<file path="src/rtl/dds_sweep_ctrl_pkg.sv">
// Shared types for the DDS sweep controller: FSM states, waveform codes,
// the shadow configuration bundle and the saturating FTW step helper.
package dds_pkg;

  localparam int PHASE_W = 28;
  localparam int DWELL_W = 16;

  typedef enum logic [1:0] {
    IDLE  = 2'd0,
    ARMED = 2'd1,
    SWEEP = 2'd2,
    HOLD  = 2'd3
  } state_t;

  typedef enum logic [1:0] {
    SINE     = 2'b00,
    SQUARE   = 2'b01,
    TRIANGLE = 2'b10,
    SAW      = 2'b11
  } wave_style_t;

  typedef struct packed {
    logic [PHASE_W-1:0] start_ftw;
    logic [PHASE_W-1:0] stop_ftw;
    logic [PHASE_W-1:0] step;
    logic [DWELL_W-1:0] dwell;
    logic               loop;
    wave_style_t        wave_style;
    logic [PHASE_W-1:0] phase_offset;
  } sweep_cfg_t;

  // Moves cur one step toward stop, landing exactly on stop instead of overshooting.
  function automatic logic [PHASE_W-1:0] step_toward(
    input logic [PHASE_W-1:0] cur,
    input logic [PHASE_W-1:0] stop,
    input logic [PHASE_W-1:0] step,
    input logic               up
  );
    logic [PHASE_W-1:0] step_eff;
    logic [PHASE_W-1:0] gap;
    step_eff = (step == '0) ? PHASE_W'(1) : step;
    gap      = up ? (stop - cur) : (cur - stop);
    if (gap <= step_eff) step_toward = stop;
    else                 step_toward = up ? (cur + step_eff) : (cur - step_eff);
  endfunction

endpackage

</file>
<file path="src/rtl/dds_sweep_ctrl_phase_accum.sv">
// Phase accumulator for one DDS channel: clear wins over enable; wraps modulo 2^PHASE_W.
module phase_accum #(
  parameter int PHASE_W = 28
) (
  input  logic               clk,
  input  logic               rst_n,
  input  logic               clear_i,
  input  logic               en_i,
  input  logic [PHASE_W-1:0] ftw_i,
  output logic [PHASE_W-1:0] phase_o
);

  logic [PHASE_W-1:0] phase_q;

  // NOTE: sequential state uses non-blocking assignments so every register samples pre-edge values.
  always_ff @(posedge clk or negedge rst_n) begin
    if (!rst_n)       phase_q <= '0;
    else if (clear_i) phase_q <= '0;
    else if (en_i)    phase_q <= phase_q + ftw_i;
  end

  assign phase_o = phase_q;

endmodule

</file>
<file path="src/rtl/dds_sweep_ctrl.sv">
// Linear FTW sweep sequencer for one DDS channel with shadowed configuration.
// Optional DDS_SWEEP_PHASE_SYNC_EN: clear phase on each loop reload of start_ftw.
module dds_sweep_ctrl #(
  parameter int PHASE_W = 28,
  parameter int DWELL_W = 16
) (
  input  logic               clk,
  input  logic               rst_n,
  input  logic               cfg_valid,
  output logic               cfg_ready,
  input  logic [PHASE_W-1:0] cfg_start_ftw,
  input  logic [PHASE_W-1:0] cfg_stop_ftw,
  input  logic [PHASE_W-1:0] cfg_step,
  input  logic [DWELL_W-1:0] cfg_dwell,
  input  logic               cfg_loop,
  input  logic [1:0]         cfg_wave_style,
  input  logic [PHASE_W-1:0] cfg_phase_offset,
  input  logic               start,
  input  logic               abort,
  output logic [PHASE_W-1:0] phase,
  output logic [PHASE_W-1:0] phase_offset,
  output logic [1:0]         wave_style,
  output logic [PHASE_W-1:0] ftw,
  output logic               busy,
  output logic               sweep_done
);

  import dds_pkg::*;

  state_t             state_q;
  sweep_cfg_t         cfg_q;
  logic [PHASE_W-1:0] ftw_q;
  logic [PHASE_W-1:0] phase_offset_q;
  wave_style_t        wave_style_q;
  logic [DWELL_W-1:0] dwell_cnt_q;
  logic               busy_q;
  logic               ready_q;
  logic               sweep_done_q;

  logic               xfer;
  logic               start_go;
  logic               dwell_done;
  logic               at_stop;
  logic               sweep_up;
  logic               reload;
  logic [PHASE_W-1:0] stepped_ftw;
  logic               acc_clear;
  logic               acc_en;

  assign xfer        = cfg_valid && ready_q;
  assign start_go    = start && !abort && !xfer && ((state_q == ARMED) || (state_q == HOLD));
  assign dwell_done  = (dwell_cnt_q == cfg_q.dwell);
  assign at_stop     = (ftw_q == cfg_q.stop_ftw);
  assign sweep_up    = (cfg_q.stop_ftw >= cfg_q.start_ftw);
  assign reload      = at_stop && cfg_q.loop;
  assign stepped_ftw = step_toward(ftw_q, cfg_q.stop_ftw, cfg_q.step, sweep_up);

  // NOTE: every signal driven here gets a default first, so no latch can be inferred.
  always_comb begin
    acc_clear = 1'b0;
    acc_en    = 1'b0;
    if (abort || xfer || start_go) begin
      acc_clear = 1'b1;
    end else begin
      unique case (state_q)
        SWEEP: begin
          acc_en = 1'b1;
`ifdef DDS_SWEEP_PHASE_SYNC_EN
          if (dwell_done && reload) acc_clear = 1'b1;
`endif
        end
        HOLD:    acc_en    = 1'b1;
        default: acc_clear = 1'b1;
      endcase
    end
  end

  phase_accum #(.PHASE_W(PHASE_W)) u_phase_accum (
    .clk     (clk),
    .rst_n   (rst_n),
    .clear_i (acc_clear),
    .en_i    (acc_en),
    .ftw_i   (ftw_q),
    .phase_o (phase)
  );

  // NOTE: shadow registers are reset too; abort and reset both leave them at a known zero.
  always_ff @(posedge clk or negedge rst_n) begin
    if (!rst_n) begin
      state_q        <= IDLE;
      cfg_q          <= '0;
      ftw_q          <= '0;
      phase_offset_q <= '0;
      wave_style_q   <= SINE;
      dwell_cnt_q    <= '0;
      busy_q         <= 1'b0;
      ready_q        <= 1'b1;
      sweep_done_q   <= 1'b0;
    end else begin
      sweep_done_q <= 1'b0;
      if (abort) begin
        state_q        <= IDLE;
        cfg_q          <= '0;
        ftw_q          <= '0;
        phase_offset_q <= '0;
        wave_style_q   <= SINE;
        dwell_cnt_q    <= '0;
        busy_q         <= 1'b0;
        ready_q        <= 1'b1;
      end else if (xfer) begin
        cfg_q <= '{start_ftw:    cfg_start_ftw,
                   stop_ftw:     cfg_stop_ftw,
                   step:         cfg_step,
                   dwell:        cfg_dwell,
                   loop:         cfg_loop,
                   wave_style:   wave_style_t'(cfg_wave_style),
                   phase_offset: cfg_phase_offset};
        state_q <= ARMED;
        busy_q  <= 1'b0;
        ready_q <= 1'b1;
      end else if (start_go) begin
        state_q        <= SWEEP;
        ftw_q          <= cfg_q.start_ftw;
        dwell_cnt_q    <= '0;
        phase_offset_q <= cfg_q.phase_offset;
        wave_style_q   <= cfg_q.wave_style;
        busy_q         <= 1'b1;
        ready_q        <= 1'b0;
      end else if (state_q == SWEEP) begin
        if (!dwell_done) begin
          dwell_cnt_q <= dwell_cnt_q + 1'b1;
        end else begin
          dwell_cnt_q <= '0;
          if (at_stop) begin
            // Stop value has served its dwell: loop reloads, otherwise only start==stop lands here.
            sweep_done_q <= !cfg_q.loop || (cfg_q.start_ftw == cfg_q.stop_ftw);
            if (reload) begin
              ftw_q <= cfg_q.start_ftw;
            end else begin
              state_q <= HOLD;
              busy_q  <= 1'b0;
              ready_q <= 1'b1;
            end
          end else begin
            ftw_q <= stepped_ftw;
            if (stepped_ftw == cfg_q.stop_ftw) begin
              sweep_done_q <= 1'b1;
              if (!cfg_q.loop) begin
                state_q <= HOLD;
                busy_q  <= 1'b0;
                ready_q <= 1'b1;
              end
            end
          end
        end
      end
    end
  end

  assign cfg_ready    = ready_q;
  assign busy         = busy_q;
  assign sweep_done   = sweep_done_q;
  assign ftw          = ftw_q;
  assign phase_offset = phase_offset_q;
  assign wave_style   = wave_style_q;

endmodule

</file>
<file path="config.mk">
export PLATFORM = ihp-sg13g2
export DESIGN_NAME = dds_sweep_ctrl
export DESIGN_NICKNAME = d
export VERILOG_FILES = /design/src/rtl/dds_sweep_ctrl_pkg.sv /design/src/rtl/dds_sweep_ctrl_phase_accum.sv /design/src/rtl/dds_sweep_ctrl.sv
export SDC_FILE = /design/constraint.sdc
export NUM_CORES = 1
export LEC_CHECK = 0
export BUFFER_PORTS_ARGS = -buffer_cell sg13g2_buf_1
export CAP_MARGIN = 15
export CORE_MARGIN = 30
export CORE_UTILIZATION = 35
export DETAILED_ROUTE_END_ITERATION = 12
export SLEW_MARGIN = 20
export SYNTH_ARGS = -nofsm -noshare
export SYNTH_HDL_FRONTEND = slang
export SYNTH_SLANG_ARGS = --single-unit
</file>
<file path="constraint.sdc">
create_clock -name clk -period 10.4 [get_ports clk]
set_input_delay 2.08 -clock clk [delete_from_list [all_inputs] [get_ports clk]]
set_output_delay 2.08 -clock clk [all_outputs]
set_load 0.02 [all_outputs]
</file>
==> summary.md, run 1 <==
| Metric | Value |
|---|---|
| Status | finished, final reports clean |
| Max Cap Viol | 0 |
| Top post-synthesis cells by count | 243 x inv_1, 238 x dfrbpq_1, 236 x buf_1 |
| Synth Cell Area | 0.0362 mm² |
| Critical path required time | 10.54 ns |
| CTS Sinks | 238 |
| Number of iterations in the first detailed-routing pass | 5 |
| Syn_area_per_cell | 13.0 µm² |
| Global route overflow | 0 |
| Lkg Pwr | 4180 nW |
| Postcts setup bufs | 0 |
| Most frequent cell after synthesis | inv_1 |
| All-Layer GR Usage | 0.0813 |
| Yosys warns | 1 |
| Share of layout cells above drive strength 1 | 0.0222 |
| TritonCTS clock tree | done |
| DRC violations left | 0 |
| Fin crit period | 5.44 ns |
| # IOs | 225 |
| # resized after CTS | 0 |
| Final Hold Viols | 0 |
| PortBufs | 224 |
| Top cells by area, synth | dfrbpq_1 32%, xnor2_1 7.5%, o21ai_1 5.4% |
| Synth Net Count | 2913 |
| Final Cycle Share | 0.523 |
| Worst-Skew Late Latency | 0.27 ns |
| FILL cells | 6803 |
| Startpoint types | flip-flop |
| Fmax | 184 MHz |
| Max VDD drop | 3.77 mV |
| WP data arrival | 5.58 ns |
| Max FO, Critical Path | 8 |
| CTS H-tree lvls | 3 |
| Tap Count | 0 |
| GPL Wtd Cong | 0.536 |
| Synth Register Bits | 238 |
| Register area share after synthesis | 0.322 |
| Area leader, netlist | dfrbpq_1 |
| Hold Buf Count CTS | 0 |
| Iter 0 DRT Violations | 1411 |
| Die Wd | 382 µm |
| Slew margin rel. | 0.576 |
| HPWL Detailed | 78.5 mm |
| First-pass GRT wire length | 139 mm |
| Worst Hold Class | flip-flop to flip-flop |
| Cell row count | 85 |
| Max-fanout violation count | 0 |
| Mapped Cells | 2777 |
| Largest net degree at the start of global routing | 9 |
| Fin nets | 3063 |
| Vias per std cell | 6.59 |
| Core area | 0.103 mm² |
| Layout area overhead | 6.32% |
| DR WL/cell | 32.2 µm |
| CTS Buf Count | 39 |
| Vias in the first global route | 18900 |
| Least-Margin Pin Slew | 1.06 ns |
| Unrepaired setup endpoints after global routing | false |
| Via count | 19300 |
| Unique masters post-synth | 38 |
| CTS Root Cell | buf_16 |
| Most used DFF post-synth | dfrbpq_1 |
| R2R depth | 26 |
| Synth top area share | 0.322 |
| Die area | 0.146 mm² |
| Final setup viols | 0 |
| Critical path class | flip-flop to flip-flop |
| Setup tns final | 0 ns |
| Post-route ant nets | 0 |
| Crit. End Element | flip-flop |
| ANT cells | 0 |
| Hold Crit Depth | 2 |
| Initial antenna violation count | 0 |
| Clock transition at the registers of the reported paths | 0.03 ns |
| Clock Path Buffers | 3 |
| Die Y | 382 µm |
| Pwr Density | 114 mW/mm² |
| Post-Route WL | 94.1 mm |
| Clk_skew | 0.00777 ns |
| Initial Utilization | 0.351 |
| Worst hold slack | 0.276 ns |
| Pins over their slew limit | 0 |
kinds of logic (layout without fill, tap and decap cells):
family,after synthesis,count (layout),synth area share
mux,71,71,0.0356
flops,238,238,0.322
compound gates,633,633,0.181
buf+inv,565,716,0.111
xor+xnor,250,250,0.100
simple gates,1020,1020,0.250
state kept, by name (all words and copies together) (netlist names):
name                   cells
u_phase_accum.phase_o     28
cfg_q                    131
ftw                       28
state_q                    2
dwell_cnt_q               16
cfg_ready                  1
busy                       1
phase_offset              28
wave_style                 2
sweep_done                 1
layout make-up:
| class | instances | area, µm² | area share |
|---|---|---|---|
| Clock buffer | 41 | 1860 | 0.0483 |
| Clock inverter | 1 | 7.26 | 0.000189 |
| Inverter | 245 | 1340 | 0.0347 |
| Multi-Input combinational cell | 1974 | 20500 | 0.533 |
| Sequential cell | 238 | 11700 | 0.303 |
| Timing Repair Buffer | 429 | 3110 | 0.0809 |
stage by stage:
stage               power, mW  std cells   util  setup WS (ns)  cell area, µm²
finish                   4.41       2928  0.373           4.96           38500
detailed placement       3.51       2886  0.355           4.99           36600
global route             4.65       2928  0.373           4.46           38500
floorplan                3.06       2777      -           6.61           36200
global placement         3.50       2886  0.355           5.24           36600
CTS                      4.39       2928  0.373           4.99           38500
placed cells by master (no fill, tap or decap), drive strengths merged:
cell type | synthesis | final
nand2b | 115 | 115
a21o | 49 | 49
inv | 245 | 246
and3 | 17 | 17
nor2b | 59 | 59
a21oi | 136 | 136
o21ai | 217 | 217
and2 | 54 | 54
xnor2 | 188 | 188
and4 | 17 | 17
a221oi | 51 | 51
nor4 | 36 | 36
nor2 | 222 | 222
dfrbpq | 238 | 238
xor2 | 62 | 62
buf | 320 | 470
or2 | 38 | 38
nand3 | 67 | 67
nand2 | 231 | 231
a22oi | 180 | 180
or3 | 22 | 22
nand4 | 49 | 49
mux2 | 71 | 71
nor3 | 71 | 71
or4 | 12 | 12
nand3b | 10 | 10
power by group:
group          switching [mW]  total, mW  internal, mW
combinational            1.25       2.12         0.869
clock                   0.289      0.867         0.574
sequential             0.0702       1.42          1.35
total                    1.61       4.41          2.79
routing by layer:
| metal | routed length (µm) | part of all wire | GRT usage |
|---|---|---|---|
| Metal5 | 46 | 0.00049 | 0 |
| Metal4 | 3840 | 0.041 | 0.000629 |
| Metal3 | 42100 | 0.45 | 0.131 |
| Metal2 | 48200 | 0.51 | 0.200 |
worst max-delay path, stage by stage, from the launching register on:
cell,delay (ns)
dfrbpq_1,0.25
xor2_1,0.13
a221oi_1,0.06
a221oi_1,0.19
o21ai_1,0.23
or3_1,0.21
a221oi_1,0.40
buf_1,0.23
buf_1,0.21
buf_1,0.20
buf_1,0.22
o21ai_1,0.21
mux2_1,0.21
a21oi_1,0.16
nand4_1,0.15
and3_1,0.15
or4_1,0.27
a21o_1,0.17
a221oi_1,0.41
or3_2,0.24
xnor2_1,0.14
xor2_1,0.14
nand4_1,0.12
o21ai_1,0.11
nand4_1,0.25
a21o_1,0.17
a21oi_2,0.05
path summary, 6_finish.rpt:
path	from	endpoint	slack (ns)
worst max-delay path	cfg_q[82]	state_q[0]	4.96
worst min-delay path	cfg_q[0]	phase_offset[0]	0.28
worst max register to register	cfg_q[82]	state_q[0]	4.96
worst min register to register	cfg_q[0]	phase_offset[0]	0.28
max in group asynchronous	rst_n	u_phase_accum.phase_o[14]	6.56
min in group asynchronous	rst_n	cfg_q[1]	2.14
Power figures use the tool's default switching activity.
==> run 2, diff against run 1 <==
==> constraint.sdc (replaced) <==
create_clock -name clk -period 5.27 [get_ports clk]
set_input_delay 1.054 -clock clk [delete_from_list [all_inputs] [get_ports clk]]
set_output_delay 1.054 -clock clk [all_outputs]
set_load 0.02 [all_outputs]
==> run 2 against run 1 <==
Effect of this change: highest routed layer unchanged; power is 98% higher; non-clock buffer count is 11 higher; die area stayed put; combinational power is 100% higher; critical path depth is 1 lower; clock skew is 0.010 ns higher; worst hold slack better by 0.0057 ns; cell area is 0.22% higher; via count is 0.71% higher; wire length is 1.1% higher; maximum frequency is 10% higher.
==> summary.md, run 2 (synthesis results as in run 1) <==
| Metric | Value |
|---|---|
| Status | finished, final reports clean |
| CP max-delay cell | a221oi_1 |
| Number of iterations in the first detailed-routing pass | 5 |
| Fin nets | 3074 |
| Max-fanout violation count | 0 |
| # IOs | 225 |
| Vias in the first global route | 18900 |
| Initial antenna violation count | 0 |
| Slowest stage delay, CP | 0.42 ns |
| Pwr Density | 226 mW/mm² |
| Hold Buf Count CTS | 0 |
| HPWL Detailed | 79.2 mm |
| Vias per std cell | 6.61 |
| Worst-Skew Late Latency | 0.28 ns |
| Core area | 0.103 mm² |
| CTS H-tree lvls | 3 |
| Commonest non-fill, non-tap cells in the layout | 437 x buf_1, 243 x inv_1, 238 x dfrbpq_1, 231 x nand2_1, 221 x nor2_1 |
| Worst hold slack | 0.282 ns |
| DRC violations left | 0 |
| WP data arrival | 5.08 ns |
| Tap Count | 0 |
| Share of layout cells above drive strength 1 | 0.0231 |
| PortBufs | 224 |
| Initial Utilization | 0.351 |
| Most common cell after layout, fill and taps aside | buf_1 |
| Die Wd | 382 µm |
| Final Hold Viols | 0 |
| Post-Place Worst Slack | 0.452 ns |
| Clock transition at the registers of the reported paths | 0.03 ns |
| Final Cycle Share | 0.936 |
| Die Y | 382 µm |
| Largest net degree at the start of global routing | 9 |
| Routed Metal4 length | 4.16 mm |
| CTS Sinks | 238 |
| Post-route ant nets | 0 |
| CTS Root Cell | buf_16 |
| Final setup viols | 0 |
| Pins over their slew limit | 0 |
| Slew margin rel. | 0.806 |
| Least-Margin Pin Slew | 0.486 ns |
| Number of flip-flops in the largest register | 131 |
| Post-Route WL | 95.2 mm |
| Final WS setup | 0.337 ns |
| Max Used Layer | Metal5 |
| Worst Hold Class | flip-flop to flip-flop |
| Max FO, Critical Path | 8 |
| First-pass GRT wire length | 140 mm |
| Routed length on Metal2 | 48.4 mm |
| Cell row count | 85 |
| Most used cell, CP | a221oi_1 |
| TritonCTS clock tree | done |
| All-Layer GR Usage | 0.0826 |
| Startpoint types | flip-flop |
| DR WL/cell | 32.4 µm |
| Crit. End Element | flip-flop |
| ANT cells | 0 |
| Iter 0 DRT Violations | 1378 |
| Fmax | 203 MHz |
| Global route overflow | 0 |
| Layout area overhead | 6.56% |
| Lkg Pwr | 4180 nW |
| GPL Wtd Cong | 0.534 |
| Setup tns final | 0 ns |
| Fin area | 0.0386 mm² |
| Critical path class | flip-flop to flip-flop |
| Clk_skew | 0.0182 ns |
| Via count | 19400 |
| Die area | 0.146 mm² |
| FILL cells | 6784 |
| Fin crit period | 4.93 ns |
| Critical path required time | 5.42 ns |
| Top reg by flops | cfg_q |
| Dpl cell area | 0.0367 mm² |
| Unrepaired setup endpoints after global routing | false |
| CTS Buf Count | 39 |
| Postcts setup bufs | 0 |
| Max Cap Viol | 0 |
| Clock Path Buffers | 3 |
| # resized after CTS | 0 |
| Max VDD drop | 8.32 mV |
| Length of routed Metal3 wiring | 42.6 mm |
==> run 2: cell count changes in the layout (fill, tap and decap cells not counted), sizes merged <==
| cell | delta |
|---|---|
| buf | +11 |
==> run 2: power breakdown <==
part / switching (mW) / internal [mW]
Combinational: 2.50 / 1.72
Clock: 0.573 / 1.13
Sequential: 0.142 / 2.66
==> run 2: metrics by stage <==
stage	power, mW	utilization	cells
finish	8.73	0.374	2939
global route	9.24	0.374	2939
CTS	8.69	0.374	2937
detailed placement	6.95	0.356	2895
global placement	6.95	0.356	2895
floorplan	6.03	-	2777
==> run 2: worst paths after layout <==
kind / startpoint / endpoint / slack, ns / depth (start not counted)
worst max-delay path: cfg_q[81] / state_q[0] / 0.34 / 25
worst min register to register: cfg_q[28] / wave_style[0] / 0.28 / 2
worst min-delay path: cfg_q[28] / wave_style[0] / 0.28 / 2
min in group asynchronous: rst_n / phase_offset[25] / 1.07 / 1
worst max register to register: cfg_q[81] / state_q[0] / 0.34 / 25
max in group asynchronous: rst_n / cfg_q[117] / 3.14 / 5
==> run 2: final cells by class <==
class | instances | area [µm²] | share of cell area
Clock buffer | 41 | 1860 | 0.0482
Sequential cell | 238 | 11700 | 0.302
Inverter | 245 | 1340 | 0.0347
Timing Repair Buffer | 440 | 3200 | 0.0829
Clock inverter | 1 | 7.26 | 0.000188
Multi-Input combinational cell | 1974 | 20500 | 0.532
==> run 2: metal layers <==
| layer | vias up | global-route usage |
|---|---|---|
| Metal5 | - | 0.0000692 |
| Metal4 | 17 | 0.00203 |
| Metal3 | 589 | 0.133 |
| Metal2 | 9005 | 0.202 |
| Metal1 | 9811 | - |
==> run 2: worst max-delay path: cells and delay by family (launching register included) <==
| family | cells | cell delay [ns] |
|---|---|---|
| AOI/OAI and AO/OA | 11 | 1.94 |
| xor gates and xnor gates | 2 | 0.30 |
| buffers and inverters | 3 | 0.56 |
| DFF | 1 | 0.27 |
| and+or+nand+nor | 9 | 1.73 |
==> run 3, diff against run 2 <==
--- a/config.mk
+++ b/config.mk
@@ -10,6 +10,7 @@
 export CORE_MARGIN = 30
 export CORE_UTILIZATION = 35
 export DETAILED_ROUTE_END_ITERATION = 12
+export PLACE_DENSITY_LB_ADDON = 0.05
 export SLEW_MARGIN = 20
 export SYNTH_ARGS = -nofsm -noshare
 export SYNTH_HDL_FRONTEND = slang
==> run 3 against run 2 <==
Effect of this change: utilization increased by 0.22 points; worst hold slack got worse by 0.0036 ns; maximum frequency increased by 0.80%; wire length increased by 8.4%; critical path depth increased by 3; global-route usage increased by 0.74 points; largest power group unchanged.
==> summary.md, run 3 (synthesis results as in run 1) <==
| Metric | Value |
|---|---|
| Status | finished, final reports clean |
| # IOs | 225 |
| Lkg Pwr | 4160 nW |
| Die Y | 382 µm |
| Global route overflow | 0 |
| Vias in the first global route | 19900 |
| Post-route ant nets | 0 |
| PortBufs | 224 |
| Slew margin rel. | 0.775 |
| DRC violations left | 0 |
| Initial Utilization | 0.351 |
| Number of flip-flops in the largest register | 131 |
| Routed length on Metal2 | 52.9 mm |
| First-pass GRT wire length | 151 mm |
| WP data arrival | 5.05 ns |
| Via count | 19400 |
| HPWL Detailed | 86.5 mm |
| CP max-delay cell | a221oi_1 |
| Final Cycle Share | 0.929 |
| CTS Buf Count | 39 |
| Critical path class | flip-flop to flip-flop |
| Crit. End Element | flip-flop |
| Iter 0 DRT Violations | 1137 |
| Clock Path Buffers | 3 |
| Core area | 0.103 mm² |
| Unrepaired setup endpoints after global routing | true |
| Initial antenna violation count | 0 |
| DR WL/cell | 34.9 µm |
| Cell row count | 85 |
| Die Wd | 382 µm |
| Clock transition at the registers of the reported paths | 0.03 ns |
| Hold Crit Endpoint | phase_offset[25] |
| R2R depth | 28 |
| Startpoint types | flip-flop |
| Share of layout cells above drive strength 1 | 0.0291 |
| Max-fanout violation count | 0 |
| FF-to-FF End | ftw[23] |
| Worst Hold Class | flip-flop to flip-flop |
| Fin area | 0.0388 mm² |
| Delay-heaviest family, CP | simple AND/OR/NAND/NOR gates |
| Worst Path Buf+Inv | 8 |
| Least-Margin Pin Slew | 0.564 ns |
| Most used cell, CP | a221oi_1 |
| Fmax | 204 MHz |
| TritonCTS clock tree | done |
| Routed Metal4 length | 3.37 mm |
| Number of iterations in the first detailed-routing pass | 4 |
| Reg2reg start | cfg_q[81] |
| Top reg by flops | cfg_q |
| Post-Route WL | 103 mm |
| Final setup viols | 0 |
| Vias per std cell | 6.55 |
| WP depth | 28 |
| Die area | 0.146 mm² |
| Largest net degree at the start of global routing | 9 |
| ANT cells | 0 |
| Critical path required time | 5.43 ns |
| All-Layer GR Usage | 0.0900 |
| Fin nets | 3093 |
| Slowest stage delay, CP | 0.33 ns |
| R2r setup slk | 0.38 ns |
| Clk_skew | 0.0121 ns |
| Worst-Skew Late Latency | 0.28 ns |
| Max VDD drop | 8.26 mV |
| Hold_sp | cfg_q[25] |
| Most common cell after layout, fill and taps aside | buf_1 |
| Worst hold slack | 0.278 ns |
| Fin crit period | 4.89 ns |
| GPL Wtd Cong | 0.526 |
| Worst setup path start | cfg_q[81] |
| Hold Crit Depth | 2 |
| Commonest non-fill, non-tap cells in the layout | 440 x buf_1, 243 x inv_1, 238 x dfrbpq_1, 231 x nand2_1, 221 x nor2_1 |
| Pins over their slew limit | 0 |
| Pwr Density | 228 mW/mm² |
| CTS Sinks | 238 |
| Max Cap Viol | 0 |
| Dpl cell area | 0.0367 mm² |
| Max FO, Critical Path | 8 |
| Tap Count | 0 |
| CTS H-tree lvls | 3 |
| Final Hold Viols | 0 |
| Length of routed Metal3 wiring | 46.9 mm |
| Layout area overhead | 7.19% |
| CTS Root Cell | buf_16 |
==> run 3: metrics by stage <==
stage          setup TNS [ns]  worst slack (ns)  instances  utilization  power, mW
4_1_cts                     0            0.0445       2942        0.374       8.84
3_3_place_gp                0            0.0678       2898        0.356       7.10
6_report                    0             0.377       2958        0.376       8.86
5_1_grt               -0.0195           -0.0195       2958        0.376       9.41
3_5_place_dp          -0.0216           -0.0170       2898        0.356       7.08
2_1_floorplan               0              1.48       2777            -       6.03
==> run 3: layout make-up <==
class	count	area [µm²]
Inverter	245	1340
Sequential cell	238	11700
Timing Repair Buffer	459	3410
Fill cell	6803	64400
Multi-Input combinational cell	1974	20500
Clock buffer	41	1860
Clock inverter	1	7.26
==> run 3: worst max-delay path by stage <==
stage	to	slack [ns]
after floorplan	state_q[0]	1.48
after global placement	ftw[23]	0.07
after detailed placement	ftw[23]	-0.02
after CTS	ftw[23]	0.04
after global routing	ftw[23]	-0.02
final	ftw[23]	0.38
==> run 3: timing repair <==
item | in CTS | in global routing
gates resized for setup | 0 | 3
gates cloned | 0 | 0
setup endpoints to repair | 6 | 28
pin swaps | 1 | 10
endpoints found under the hold margin | 0 | 0
hold buffers | 0 | 0
setup buffers | 2 | 16
==> run 3: metal layers <==
metal / part of all wire / GRT usage
Metal2: 0.51 / 0.213
Metal3: 0.45 / 0.149
Metal4: 0.033 / 0.00452
Metal5: 0.0010 / 0
==> run 3: tightest hold or removal path: stages, from the launching register on <==
cell      delay, ns
dfrbpq_1       0.17
nand2_1        0.04
o21ai_1        0.04
==> run 3: where the power goes <==
group / switching [mW] / internal (mW) / total [mW]
clock: 0.595 / 1.13 / 1.73
combinational: 2.57 / 1.75 / 4.32
sequential: 0.145 / 2.66 / 2.80
total: 3.31 / 5.54 / 8.86
